`config.mk`:
```
export PLATFORM = ihp-sg13g2
export DESIGN_NAME = snake_ctrl
export DESIGN_NICKNAME = d
export VERILOG_FILES = /design/src/rtl/snake_ctrl.sv
export SDC_FILE = /design/constraint.sdc
export NUM_CORES = 1
export LEC_CHECK = 0
export ABC_AREA = 1
export BUFFER_PORTS_ARGS = -buffer_cell sg13g2_buf_2
export CORE_UTILIZATION = 50
export CTS_CLUSTER_SIZE = 8
export DETAILED_ROUTE_END_ITERATION = 16
export PLACE_DENSITY = 0.7
export SETUP_SLACK_MARGIN = 0.15
export SYNTH_ARGS = -nofsm -noshare
export SYNTH_HDL_FRONTEND = slang
export SYNTH_SLANG_ARGS = --single-unit
```
`constraint.sdc`:
```
create_clock -name clk -period 2 [get_ports clk]
set_input_delay 0.4 -clock clk [delete_from_list [all_inputs] [get_ports clk]]
set_output_delay 0.4 -clock clk [all_outputs]
set_load 0.01 [all_outputs]
```
`src/rtl/snake_ctrl.sv`:
```
// snake_ctrl: button conditioning, direction arbitration, move pacing,
// game state machine and score keeping for the VGA snake datapath.
module snake_ctrl #(
    parameter int DEBOUNCE_CYCLES = 250000,
    parameter int FRAMES_PER_MOVE = 10,
    parameter int SCORE_W         = 8
) (
    input  logic               clk,
    input  logic               rst_n,
    input  logic               up_btn,
    input  logic               down_btn,
    input  logic               left_btn,
    input  logic               right_btn,
    input  logic               pause_btn,
    input  logic [9:0]         row,
    input  logic [9:0]         column,
    input  logic               collision_i,
    input  logic               food_eaten_i,
    output logic [2:0]         dir,
    output logic               move_tick,
    output logic [1:0]         game_state,
    output logic [SCORE_W-1:0] score
);

    localparam int CNT_W = $clog2(DEBOUNCE_CYCLES + 1);
    localparam int FRM_W = (FRAMES_PER_MOVE > 1) ? $clog2(FRAMES_PER_MOVE) : 1;
    localparam logic [CNT_W-1:0]   DB_LAST   = CNT_W'(DEBOUNCE_CYCLES - 1);
    localparam logic [FRM_W-1:0]   FRM_LAST  = FRM_W'(FRAMES_PER_MOVE - 1);
    localparam logic [SCORE_W-1:0] SCORE_MAX = '1;

    localparam logic [2:0] DIR_IDLE  = 3'b000;
    localparam logic [2:0] DIR_DOWN  = 3'b001;
    localparam logic [2:0] DIR_LEFT  = 3'b010;
    localparam logic [2:0] DIR_RIGHT = 3'b011;
    localparam logic [2:0] DIR_UP    = 3'b100;

    typedef enum logic [1:0] {
        ST_IDLE  = 2'b00,
        ST_RUN   = 2'b01,
        ST_PAUSE = 2'b10,
        ST_OVER  = 2'b11
    } state_t;

    state_t state, next_state;

    // Bit order: 0 down, 1 left, 2 right, 3 up, 4 pause
    logic [4:0]       raw_btn;
    logic [4:0]       press;
    logic [1:0]       warm;
    logic [2:0]       win_dir;
    logic             win_valid;
    logic             legal;
    logic [2:0]       pending_dir;
    logic [FRM_W-1:0] frame_cnt;
    logic             at_origin;
    logic             at_origin_d;
    logic             frame_start;

    assign raw_btn = {pause_btn, up_btn, right_btn, left_btn, down_btn};

    function automatic logic [2:0] opposite(input logic [2:0] d);
        case (d)
            DIR_DOWN:  opposite = DIR_UP;
            DIR_UP:    opposite = DIR_DOWN;
            DIR_LEFT:  opposite = DIR_RIGHT;
            DIR_RIGHT: opposite = DIR_LEFT;
            default:   opposite = DIR_IDLE;
        endcase
    endfunction

    // Becomes 1 once the synchronizers hold a real post-reset sample
    always_ff @(posedge clk or negedge rst_n) begin
        if (!rst_n) warm <= 2'b00;
        else        warm <= {warm[0], 1'b1};
    end

    // A button only becomes armed after it has been seen released since reset,
    // so a button held through reset never produces a press.
    for (genvar i = 0; i < 5; i++) begin : g_btn
        logic             sync_a;
        logic             sync_b;
        logic             level;
        logic             armed;
        logic             pulse;
        logic [CNT_W-1:0] count;

        // Synchronize, debounce and emit a one-cycle pulse on each accepted rise
        always_ff @(posedge clk or negedge rst_n) begin
            if (!rst_n) begin
                sync_a <= 1'b0;
                sync_b <= 1'b0;
                level  <= 1'b0;
                armed  <= 1'b0;
                pulse  <= 1'b0;
                count  <= '0;
            end else begin
                sync_a <= raw_btn[i];
                sync_b <= sync_a;
                armed  <= armed | (warm[1] & ~sync_b & ~level);
                pulse  <= 1'b0;
                if (sync_b == level) begin
                    count <= '0;
                end else if (count == DB_LAST) begin
                    count <= '0;
                    level <= sync_b;
                    pulse <= sync_b & armed;
                end else begin
                    count <= count + CNT_W'(1);
                end
            end
        end

        assign press[i] = pulse;
    end

    // Pick one direction press per cycle: DOWN > LEFT > RIGHT > UP
    always_comb begin
        win_dir = DIR_IDLE;
        if (press[0])      win_dir = DIR_DOWN;
        else if (press[1]) win_dir = DIR_LEFT;
        else if (press[2]) win_dir = DIR_RIGHT;
        else if (press[3]) win_dir = DIR_UP;
    end

    assign win_valid = |press[3:0];
    assign legal     = (win_dir != dir) && (win_dir != opposite(dir));

    assign at_origin   = (row == 10'd0) && (column == 10'd0);
    assign frame_start = at_origin & ~at_origin_d;

    // Remember whether pixel 0,0 was present last cycle
    always_ff @(posedge clk or negedge rst_n) begin
        if (!rst_n) at_origin_d <= 1'b0;
        else        at_origin_d <= at_origin;
    end

    // Game state register
    always_ff @(posedge clk or negedge rst_n) begin
        if (!rst_n) state <= ST_IDLE;
        else        state <= next_state;
    end

    // Game state transitions; collision outranks a pause press
    always_comb begin
        next_state = state;
        case (state)
            ST_IDLE:  if (win_valid) next_state = ST_RUN;
            ST_RUN: begin
                if (collision_i)   next_state = ST_OVER;
                else if (press[4]) next_state = ST_PAUSE;
            end
            ST_PAUSE: if (press[4])  next_state = ST_RUN;
            ST_OVER:  if (win_valid) next_state = ST_IDLE;
            default:  next_state = ST_IDLE;
        endcase
    end

    // Direction commit, frame pacing and score, all gated by game state
    always_ff @(posedge clk or negedge rst_n) begin
        if (!rst_n) begin
            dir         <= DIR_IDLE;
            pending_dir <= DIR_IDLE;
            frame_cnt   <= '0;
            move_tick   <= 1'b0;
            score       <= '0;
        end else begin
            move_tick <= 1'b0;
            case (state)
                ST_IDLE: begin
                    if (win_valid) begin
                        dir         <= win_dir;
                        pending_dir <= win_dir;
                        frame_cnt   <= '0;
                        score       <= '0;
                    end
                end
                ST_RUN: begin
                    if (food_eaten_i && (score != SCORE_MAX))
                        score <= score + SCORE_W'(1);
                    if (!collision_i) begin
                        if (win_valid && legal)
                            pending_dir <= win_dir;
                        if (frame_start) begin
                            if (frame_cnt == FRM_LAST) begin
                                frame_cnt <= '0;
                                move_tick <= 1'b1;
                                dir       <= pending_dir;
                            end else begin
                                frame_cnt <= frame_cnt + FRM_W'(1);
                            end
                        end
                    end
                end
                ST_OVER: begin
                    if (win_valid) begin
                        dir         <= DIR_IDLE;
                        pending_dir <= DIR_IDLE;
                    end
                end
                default: begin
                end
            endcase
        end
    end

    assign game_state = state;

endmodule

```
==> summary.txt, run 1 <==
status - finished, violations left
failing checks - fanout limit
Final #Nets - 864
CTS tree - done
n_diodes - 0
Post-Synthesis Cells - 716
Hold Slack - 0.125 ns
GRT Util Overall - 7.08%
deepest clock path buffer count - 3
Distinct cells, synth - 27
Leak - 0.627 uW
tapcell count - 0
Vias - 4989
first-pass GRT wire length - 29600 um
cell with the most instances after synthesis - dfrbpq_1
Final Slew Violations - 0
number of global-route vias before repair - 5070
max-fanout violation count - 1
synth top area cells - dfrbpq_1 (59%), nor2_1 (7.7%), nor3_1 (5.8%)
FF+latch count, synth - 139
Port Buffers - 42
CP max stage delay - 0.22 ns
RSZ-0062 raised after global routing - false
CTS root buf - buf_8
TNS Setup - 0 ns
Core Util, Final - 61.3%
Most used DFF post-synth - dfrbpq_1
Clk Latency, worst-skew pair - 0.37 ns
die area - 0.0350 mm^2
Arr. time, crit path - 1.88 ns
CP cell instances - nand2_2, nor3_2, nand4_1, nor3_2, nand4_1, nor3_2, inv_2, nor2_2, nand2_1, a21oi_1
fraction of layout cells with a size suffix above 1 - 14.9%
crit-path leading delay family - simple AND/OR/NAND/NOR gates
synth warn - 1
clk slew on worst S/H paths - 0.02 ns
Period Utilization, post-route - 82.2%
Synth top area share - 58.9%
Slowest cell on crit path - nand4_1
Starting Density - 51.7%
Worst Setup End Kind - register
Total Routed Length - 17400 um
largest net degree at the start of global routing - 17
initial antenna violation count - 0
P&R area growth vs syn - 18.5%
RR Startpoint - g_btn[1].count[0]
Avg WL per Cell - 20.7 um
height of the die - 187 um
H-tree depth - 5
Final min period - 1.64 ns
peak supply drop - 9970 uV
relative slew slack - 87.2%
DRC violations left - 0
final number of setup-violating endpoints - 0
DR vias/cell - 5.91
Hold Fails Final Rpt - 0
crit-path max FO - 5
Antenna Violating Nets Remaining - 0
Yosys top cell by area - dfrbpq_1
max cap viols - 0
Num CTS Buffers - 49
worst slew pin tran - 0.320 ns
Required @ worst endpoint - 2.23 ns
Post-Synthesis Cell Area - 0.0116 mm^2
syn_area_per_cell - 16.2 um^2
first-pass detailed-route iteration total - 5
# IOs - 43
register area share after synthesis - 58.9%
# clock sinks - 139
Synthesized Nets - 745
Post-synth top cells - dfrbpq_1 (139), nor2_1 (123), inv_1 (120), nor3_1 (74), nand2_1 (71)
CP Class - register to register
Cell Rows - 39
startpoint types - register
gr ovfl total - 0
CP Buf/Inv Count - 1
hpwl dp - 12800 um
Initial DRC Count - 268
hold path start - left_btn
worst setup path start - g_btn[1].count[0]
Final Skew - 0.00599 ns
Peak Freq - 0.608 GHz
cts repair resizes - 0
Core Region - 0.0224 mm^2
Die W - 187 um
min-delay worst type - input port to register
routability cong. - 0.449
# fillers - 1119
cell mode on critical path - nor3_2
PD cells - 577 mW/mm^2
area by class of cell:
type                       count  area (um^2)  area share [%]
sequential                   139         6810            49.7
multi-input combinational    447         4030            29.4
clock buffer                  49         1500            11.0
inverter                     121          660            4.82
timing repair buffer          76          633            4.62
clock inverter                11         59.9           0.437
tie                            1         7.26          0.0530
stage by stage:
step                instances  setup WS (ns)  total power [uW]  cell area [um^2]
floorplan                 716          0.583              4350             11600
global placement          781          0.432              4540             12100
detailed placement        781          0.355              4570             12100
CTS                       841          0.361              7950             13700
global route              844          0.166              8160             13700
finish                    844          0.355              7900             13700
power breakdown:
| part | switching (uW) | internal (uW) |
|---|---|---|
| Clock | 976 | 2380 |
| Combinational | 323 | 199 |
| Sequential | 87.9 | 3930 |
| Total | 1390 | 6520 |
per-layer routing:
metal / GRT usage (%) / wire (um) / share of wire (%)
Metal5: 0 / 0 / 0
Metal4: 0.0385 / 282 / 1.6
Metal3: 10.9 / 7530 / 43
Metal2: 18.1 / 9620 / 55
logic make-up (layout without fill, tap and decap cells):
logic type / after synthesis / in the layout / share of synthesized area [%]
simple gates: 379 / 379 / 28.8
buf+inv: 129 / 257 / 6.21
flops: 139 / 139 / 58.9
mux: 1 / 1 / 0.157
compound gates: 56 / 56 / 4.47
xor+xnor: 11 / 11 / 1.38
other cells: 1 / 1 / 0.0627
cell usage in the layout (no fill, tap or decap), types with 19 or more instances in the layout:
cell and n:
buf_1 31, nor2_1 123, dfrbpq_1 139, inv_1 131
nor3_1 74, o21ai_1 32, nor4_1 24, a21oi_1 19
nand2_1 71, buf_2 45, buf_8 33, nand4_1 19
flip-flops by register name (all words and copies together), names as in the netlist, 2 cells and up:
signal        count
g_btn.count      90
score             8
g_btn.armed       5
g_btn.level       5
g_btn.pulse       5
g_btn.sync_a      5
g_btn.sync_b      5
frame_cnt         4
dir               3
pending_dir       3
game_state        2
warm              2
worst paths after layout:
kind	to	slack (ns)	cells past startpoint
min	g_btn[1].sync_a	0.12	1
min in group asynchronous	g_btn[0].count[17]	0.43	2
max reg2reg	g_btn[1].count[16]	0.36	10
max	g_btn[1].count[16]	0.36	10
min reg2reg	g_btn[0].sync_b	0.19	0
max in group asynchronous	score[2]	1.21	3
repair_timing:
action / 4_1_cts / 5_1_grt
hold buffers: 0 / 0
endpoints found under the setup margin: 0 / 3
setup buffers: 0 / 3
No activity file was read; power rests on OpenSTA's default activity.
==> inputs of run 2 (changes only) <==
--- a/config.mk
+++ b/config.mk
@@ -10,7 +10,7 @@
 export CORE_UTILIZATION = 50
 export CTS_CLUSTER_SIZE = 8
 export DETAILED_ROUTE_END_ITERATION = 16
-export PLACE_DENSITY = 0.7
+export PLACE_DENSITY = 0.73
 export SETUP_SLACK_MARGIN = 0.15
 export SYNTH_ARGS = -nofsm -noshare
 export SYNTH_HDL_FRONTEND = slang
==> constraint.sdc (replaced) <==
create_clock -name clk -period 1.34 [get_ports clk]
set_input_delay 0.268 -clock clk [delete_from_list [all_inputs] [get_ports clk]]
set_output_delay 0.268 -clock clk [all_outputs]
set_load 0.01 [all_outputs]
==> summary.txt, run 2 (synthesized netlist as in run 1, its figures left out) <==
CP Class - register to register
Clk Latency, worst-skew pair - 0.37 ns (about the same)
DRC violations left - 0 (unchanged)
first-pass GRT wire length - 35000 um (+18%)
hold path cells - 4 (+3)
Final min period - 1.52 ns (-0.128 ns)
failing checks - fanout limit, setup timing
max-fanout violation count - 1 (unchanged)
R2R cell count - 14 (+4)
Peak Freq - 0.660 GHz (+8.5%)
number of global-route vias before repair - 5880 (+16%)
CTS tree - done
Core Util, Final - 72.1% (+11 points)
gr ovfl total - 0 (unchanged)
worst slew pin tran - 0.354 ns (+0.0345 ns)
hold endpoint - move_tick
Antenna Violating Nets Remaining - 0 (unchanged)
Num CTS Buffers - 49 (unchanged)
WL Metal3 - 8670 um (+15%)
Final Skew - 0.00707 ns (+0.00107 ns)
max reg flops - 90 (unchanged)
Reg with most FFs - g_btn.count
largest net degree at the start of global routing - 17 (unchanged)
worst setup path start - g_btn[0].count[0]
Arr. time, crit path - 1.76 ns (-0.12 ns)
Leak - 0.530 uW (-15%)
first-pass detailed-route iteration total - 5 (unchanged)
hpwl dp - 13200 um (+2.8%)
n_diodes - 0 (unchanged)
crit-path max FO - 5 (unchanged)
initial antenna violation count - 0 (unchanged)
register share of total power - 49.6% (-1.3 points)
GRT Util Overall - 8.40% (+1.3 points)
Critical R2R Capture - g_btn[0].count[13]
relative slew slack - 85.9% (-1.4 points)
Clock Power Share - 41.9% (-0.6 points)
Vias - 6076 (+22%)
DR vias/cell - 5.84 (-1.2%)
TNS Setup - -3.64 ns (-3.64 ns)
startpoint types - register
tapcell count - 0 (unchanged)
Pint - 9910 uW (+52%)
final worst slack - -0.176 ns (-0.532 ns)
Initial DRC Count - 313 (+17%)
routability cong. - 0.449 (about the same)
status - finished, violations left
min-delay worst type - input port to register
reg-to-reg slack, setup - -0.18 ns (-0.53 ns)
Total Routed Length - 22700 um (+30%)
Avg WL per Cell - 21.8 um (+5.5%)
Worst Setup End Kind - register
peak supply drop - 11900 uV (+20%)
RSZ-0062 raised after global routing - true
Required @ worst endpoint - 1.58 ns (-0.65 ns)
CTS root buf - buf_8
PD cells - 754 mW/mm^2 (+31%)
Final #Nets - 1057 (+22%)
dpl cells - 820 (+5.0%)
biggest regs - g_btn.count x90, score x8
Comb pwr share - 8.5% (+1.9 points)
deepest clock path buffer count - 3 (unchanged)
most common cell after layout, fill and taps aside - buf_1
# IOs - 43 (unchanged)
Hold Fails Final Rpt - 0 (unchanged)
Port Buffers - 42 (unchanged)
Switching Share - 18.4% (+0.90 points)
Cell Rows - 39 (unchanged)
P&R area growth vs syn - 39.3%
Die W - 187 um (unchanged)
fraction of layout cells with a size suffix above 1 - 33.0% (+18 points)
die area - 0.0350 mm^2 (unchanged)
commonest non-fill, non-tap cells in the layout - buf_1 (162), dfrbpq_1 (118), inv_1 (102)
Net Sw Power - 2240 uW (+62%)
Starting Density - 51.7% (unchanged)
RR Startpoint - g_btn[0].count[0]
height of the die - 187 um (unchanged)
max cap viols - 0 (unchanged)
clk slew on worst S/H paths - 0.02 ns (about the same)
final number of setup-violating endpoints - 39 (+39)
Final Slew Violations - 0 (unchanged)
# clock sinks - 139 (unchanged)
count of non-filler cells in the finished layout - 1040 (+23%)
hold path start - collision_i
DRT Metal2 WL - 12700 um (+32%)
Period Utilization, post-route - 113% (+31 points)
Core Region - 0.0224 mm^2 (unchanged)
H-tree depth - 5 (unchanged)
DR WL Metal4 - 1270 um (+350%)
## run 2: changes by cell type in the layout (fill, tap and decap cells not counted), moves of 16 or more
cell	delta
buf_1	+131
buf_2	+50
nor2_1	-42
nor2_2	+42
nor3_1	-30
nor3_2	+30
inv_1	-29
inv_2	+23
dfrbpq_1	-21
dfrbpq_2	+21
nand2_1	-16
nand2_2	+16
## run 2: metal layers
layer | GRT usage [%] | vias to the layer above | share of wire (%)
Metal5 | 0 | - | 0.093
Metal4 | 0.231 | 2 | 5.6
Metal3 | 12.0 | 218 | 38
Metal2 | 22.5 | 2768 | 56
Metal1 | - | 3088 | -
## run 2: cell type report
class / instances / area, um^2
multi-input cells: 447 / 4600
tie cells: 1 / 7.26
flip-flops and latches: 139 / 6850
repair buffers: 269 / 2320
clock inverters: 11 / 59.9
clock buffers: 52 / 1530
inverters: 121 / 749
fillers: 897 / 6250
## run 2: power groups by stage
| stage | registers, uW | clock network, uW | logic, uW |
|---|---|---|---|
| after detailed placement | 6050 | 0 | 812 |
| after global routing | 6050 | 5340 | 1150 |
| after CTS | 6010 | 5120 | 955 |
| after global placement | 6040 | 0 | 771 |
| final | 6030 | 5090 | 1040 |
| after floorplan | 6050 | 0 | 458 |
## run 2: timing repair
item,CTS,global route
gates resized for setup,88,115
pin swaps,49,71
hold endpoints to repair,5,0
setup buffers,105,47
hold buffers,5,0
endpoints found under the setup margin,46,83
## run 2: worst max path at each step
stage,endpoint,cells after the start
after floorplan,g_btn[4].count[16],10
after global placement,g_btn[3].count[14],9
after detailed placement,frame_cnt[2],10
after CTS,g_btn[0].count[17],14
after global routing,g_btn[1].count[17],12
final,g_btn[0].count[13],14
## run 2: through the flow
stage | setup WS, ns | power [uW] | area [um^2] | hold slack, ns
after detailed placement | -0.0664 | 6860 | 12500 | 0.185
after global placement | -0.00441 | 6810 | 12500 | 0.184
after CTS | -0.129 | 12100 | 15300 | 0.124
after floorplan | -0.0565 | 6500 | 11600 | 0.184
after global routing | -0.283 | 12500 | 16100 | 0.122
final | -0.176 | 12200 | 16100 | 0.144
## run 2: critical path: stages (launching register included)
cell and delay (ns):
dfrbpq_2 0.18, nand2_2 0.06, nor2b_2 0.07, nand2_2 0.06, nor2b_2 0.06, nand2_2 0.06, nor3_2 0.11, nand2_2 0.08
nor2b_2 0.07, nand3_1 0.16, nor3_2 0.20, buf_1 0.13, buf_1 0.07, buf_2 0.07, nor3_2 0.03
==> inputs of run 3 (changes only) <==
--- a/config.mk
+++ b/config.mk
@@ -7,6 +7,7 @@
 export LEC_CHECK = 0
 export ABC_AREA = 1
 export BUFFER_PORTS_ARGS = -buffer_cell sg13g2_buf_2
+export CORE_MARGIN = 18
 export CORE_UTILIZATION = 50
 export CTS_CLUSTER_SIZE = 8
 export DETAILED_ROUTE_END_ITERATION = 16
==> summary.txt, run 3 (synthesized netlist as in run 1, its figures left out) <==
Total Routed Length - 21600 um (-4.7%)
max cap viols - 0 (unchanged)
Pint - 9880 uW (-0.36%)
# clock sinks - 139 (unchanged)
P&R area growth vs syn - 37.6%
Net Sw Power - 2240 uW (+0.12%)
Cell Rows - 39 (unchanged)
gr ovfl total - 0 (unchanged)
Final Slew Violations - 0 (unchanged)
Die W - 188 um (+0.53%)
first-pass GRT wire length - 33900 um (-3.3%)
Starting Density - 51.7% (unchanged)
CP max stage delay - 0.19 ns (about the same)
biggest regs - g_btn.count x90, score x8
final worst slack - -0.0816 ns (+0.0946 ns)
crit-path max FO - 2 (-3)
hold path start - collision_i
final number of setup-violating endpoints - 31 (-21%)
CP Buf/Inv Count - 14 (+11)
Hold Fails Final Rpt - 0 (unchanged)
CP cell instances - nand2_2, buf_1, buf_1, buf_1, buf_1, buf_1, buf_1, buf_1, buf_1, buf_2, buf_2, buf_1, buf_1, buf_2, nor2_2, buf_1, nor3_2
clk slew on worst S/H paths - 0.03 ns (about the same)
Avg WL per Cell - 21.0 um (-3.5%)
routability cong. - 0.560 (+25%)
Arr. time, crit path - 1.67 ns (-0.09 ns)
PD cells - 762 mW/mm^2 (+0.99%)
Leak - 0.530 uW (about the same)
worst setup path start - g_btn[2].count[0]
Vias - 5846 (-3.8%)
Num CTS Buffers - 49 (unchanged)
GRT Util Overall - 7.88% (-0.52 points)
failing checks - fanout limit, setup timing
tapcell count - 0 (unchanged)
Clk Latency, worst-skew pair - 0.37 ns (about the same)
Final #Nets - 1047 (-0.95%)
total power - 12100 uW (-0.27%)
Initial DRC Count - 354 (+13%)
RR Startpoint - g_btn[2].count[0]
number of global-route vias before repair - 5722 (-2.7%)
dpl cell area - 0.0125 mm^2 (-0.32%)
dpl cells - 821 (+0.12%)
cell mode on critical path - buf_1
Comb pwr share - 8.4% (about the same)
n_diodes - 0 (unchanged)
DR vias/cell - 5.69 (-2.6%)
relative slew slack - 84.7% (-1.2 points)
startpoint types - register
Worst Setup End Kind - register
CTS root buf - buf_8
Reg with most FFs - g_btn.count
Required @ worst endpoint - 1.59 ns (about the same)
commonest non-fill, non-tap cells in the layout - buf_1 (156), dfrbpq_1 (119), inv_1 (99)
die area - 0.0354 mm^2 (+1.1%)
Peak Freq - 0.703 GHz (+6.7%)
DRC violations left - 0 (unchanged)
Clock Power Share - 42.0% (about the same)
worst slew pin tran - 0.384 ns (+0.0297 ns)
status - finished, violations left
Slowest cell on crit path - dfrbpq_2
CTS tree - done
Final min period - 1.42 ns (-0.0946 ns)
hpwl dp - 12900 um (-2.4%)
register share of total power - 49.6% (about the same)
# IOs - 43 (unchanged)
Hold Slack - 0.133 ns (-0.0113 ns)
first-pass detailed-route iteration total - 5 (unchanged)
# fillers - 953 (+6.2%)
Final Skew - 0.00750 ns (+0.000432 ns)
H-tree depth - 5 (unchanged)
crit-path leading delay family - buffers and inverters
peak supply drop - 6730 uV (-44%)
CP Class - register to register
Antenna Violating Nets Remaining - 0 (unchanged)
Switching Share - 18.5% (+0.074 points)
count of non-filler cells in the finished layout - 1027 (-1.3%)
TNS Setup - -1.18 ns (+2.46 ns)
Non-Filler Cell Area, Final - 0.0159 mm^2 (-1.3%)
fraction of layout cells with a size suffix above 1 - 32.5% (-0.46 points)
min-delay worst type - input port to register
Port Buffers - 42 (unchanged)
max-fanout violation count - 1 (unchanged)
height of the die - 188 um (+0.53%)
RSZ-0062 raised after global routing - true
max reg flops - 90 (unchanged)
Period Utilization, post-route - 106% (-7.1 points)
initial antenna violation count - 0 (unchanged)
Core Region - 0.0224 mm^2 (unchanged)
deepest clock path buffer count - 3 (unchanged)
most common cell after layout, fill and taps aside - buf_1
largest net degree at the start of global routing - 17 (unchanged)
-- run 3: worst min-delay path: stages --
cell,delay [ns]
buf_2,0.07
inv_1,0.05
nand3_1,0.05
nor2_1,0.04
-- run 3: power groups by stage --
stage / Clock (uW) / Combinational, uW / Sequential [uW]
after floorplan: 0 / 458 / 6050
final: 5090 / 1020 / 6010
after global routing: 5360 / 1120 / 6030
after global placement: 0 / 768 / 6030
after CTS: 5120 / 898 / 6000
after detailed placement: 0 / 802 / 6040
-- run 3: worst paths after layout --
kind,slack (ns),cells after the start,end
max in group asynchronous,0.69,3,g_btn[3].count[6]
hold reg to reg,0.19,0,warm[1]
hold / removal,0.13,4,move_tick
setup reg to reg,-0.08,17,g_btn[2].count[2]
setup / recovery,-0.08,17,g_btn[2].count[2]
min in group asynchronous,0.29,2,g_btn[4].count[9]
-- run 3: through the flow --
stage / utilization [%] / setup WS (ns)
2_1_floorplan: - / -0.0565
4_1_cts: 67.5 / -0.0162
5_1_grt: 71.2 / -0.220
3_3_place_gp: 55.8 / 0.00923
3_5_place_dp: 55.8 / -0.0857
6_report: 71.2 / -0.0816
-- run 3: final cells by class --
| type | instances | area, um^2 | area share (%) |
|---|---|---|---|
| repair buffers | 259 | 2200 | 13.8 |
| clock inverters | 11 | 59.9 | 0.376 |
| inverters | 121 | 751 | 4.72 |
| flip-flops and latches | 139 | 6850 | 43.0 |
| clock buffers | 49 | 1500 | 9.45 |
| multi-input cells | 447 | 4550 | 28.6 |
| tie cells | 1 | 7.26 | 0.0456 |
-- run 3: layer usage --
layer	vias up	routed length, um	global-route usage [%]
Metal3	161	8250	11.5
Metal2	2619	12400	21.1
Metal1	3064	-	-
Metal5	-	20	0
Metal4	2	958	0.0501
-- run 3: timing repair --
item | in CTS | in global routing
pin swaps | 38 | 59
gates resized for setup | 82 | 116
setup endpoints to repair | 43 | 73
hold buffers | 5 | 0
endpoints found under the hold margin | 5 | 0
setup buffers | 90 | 51
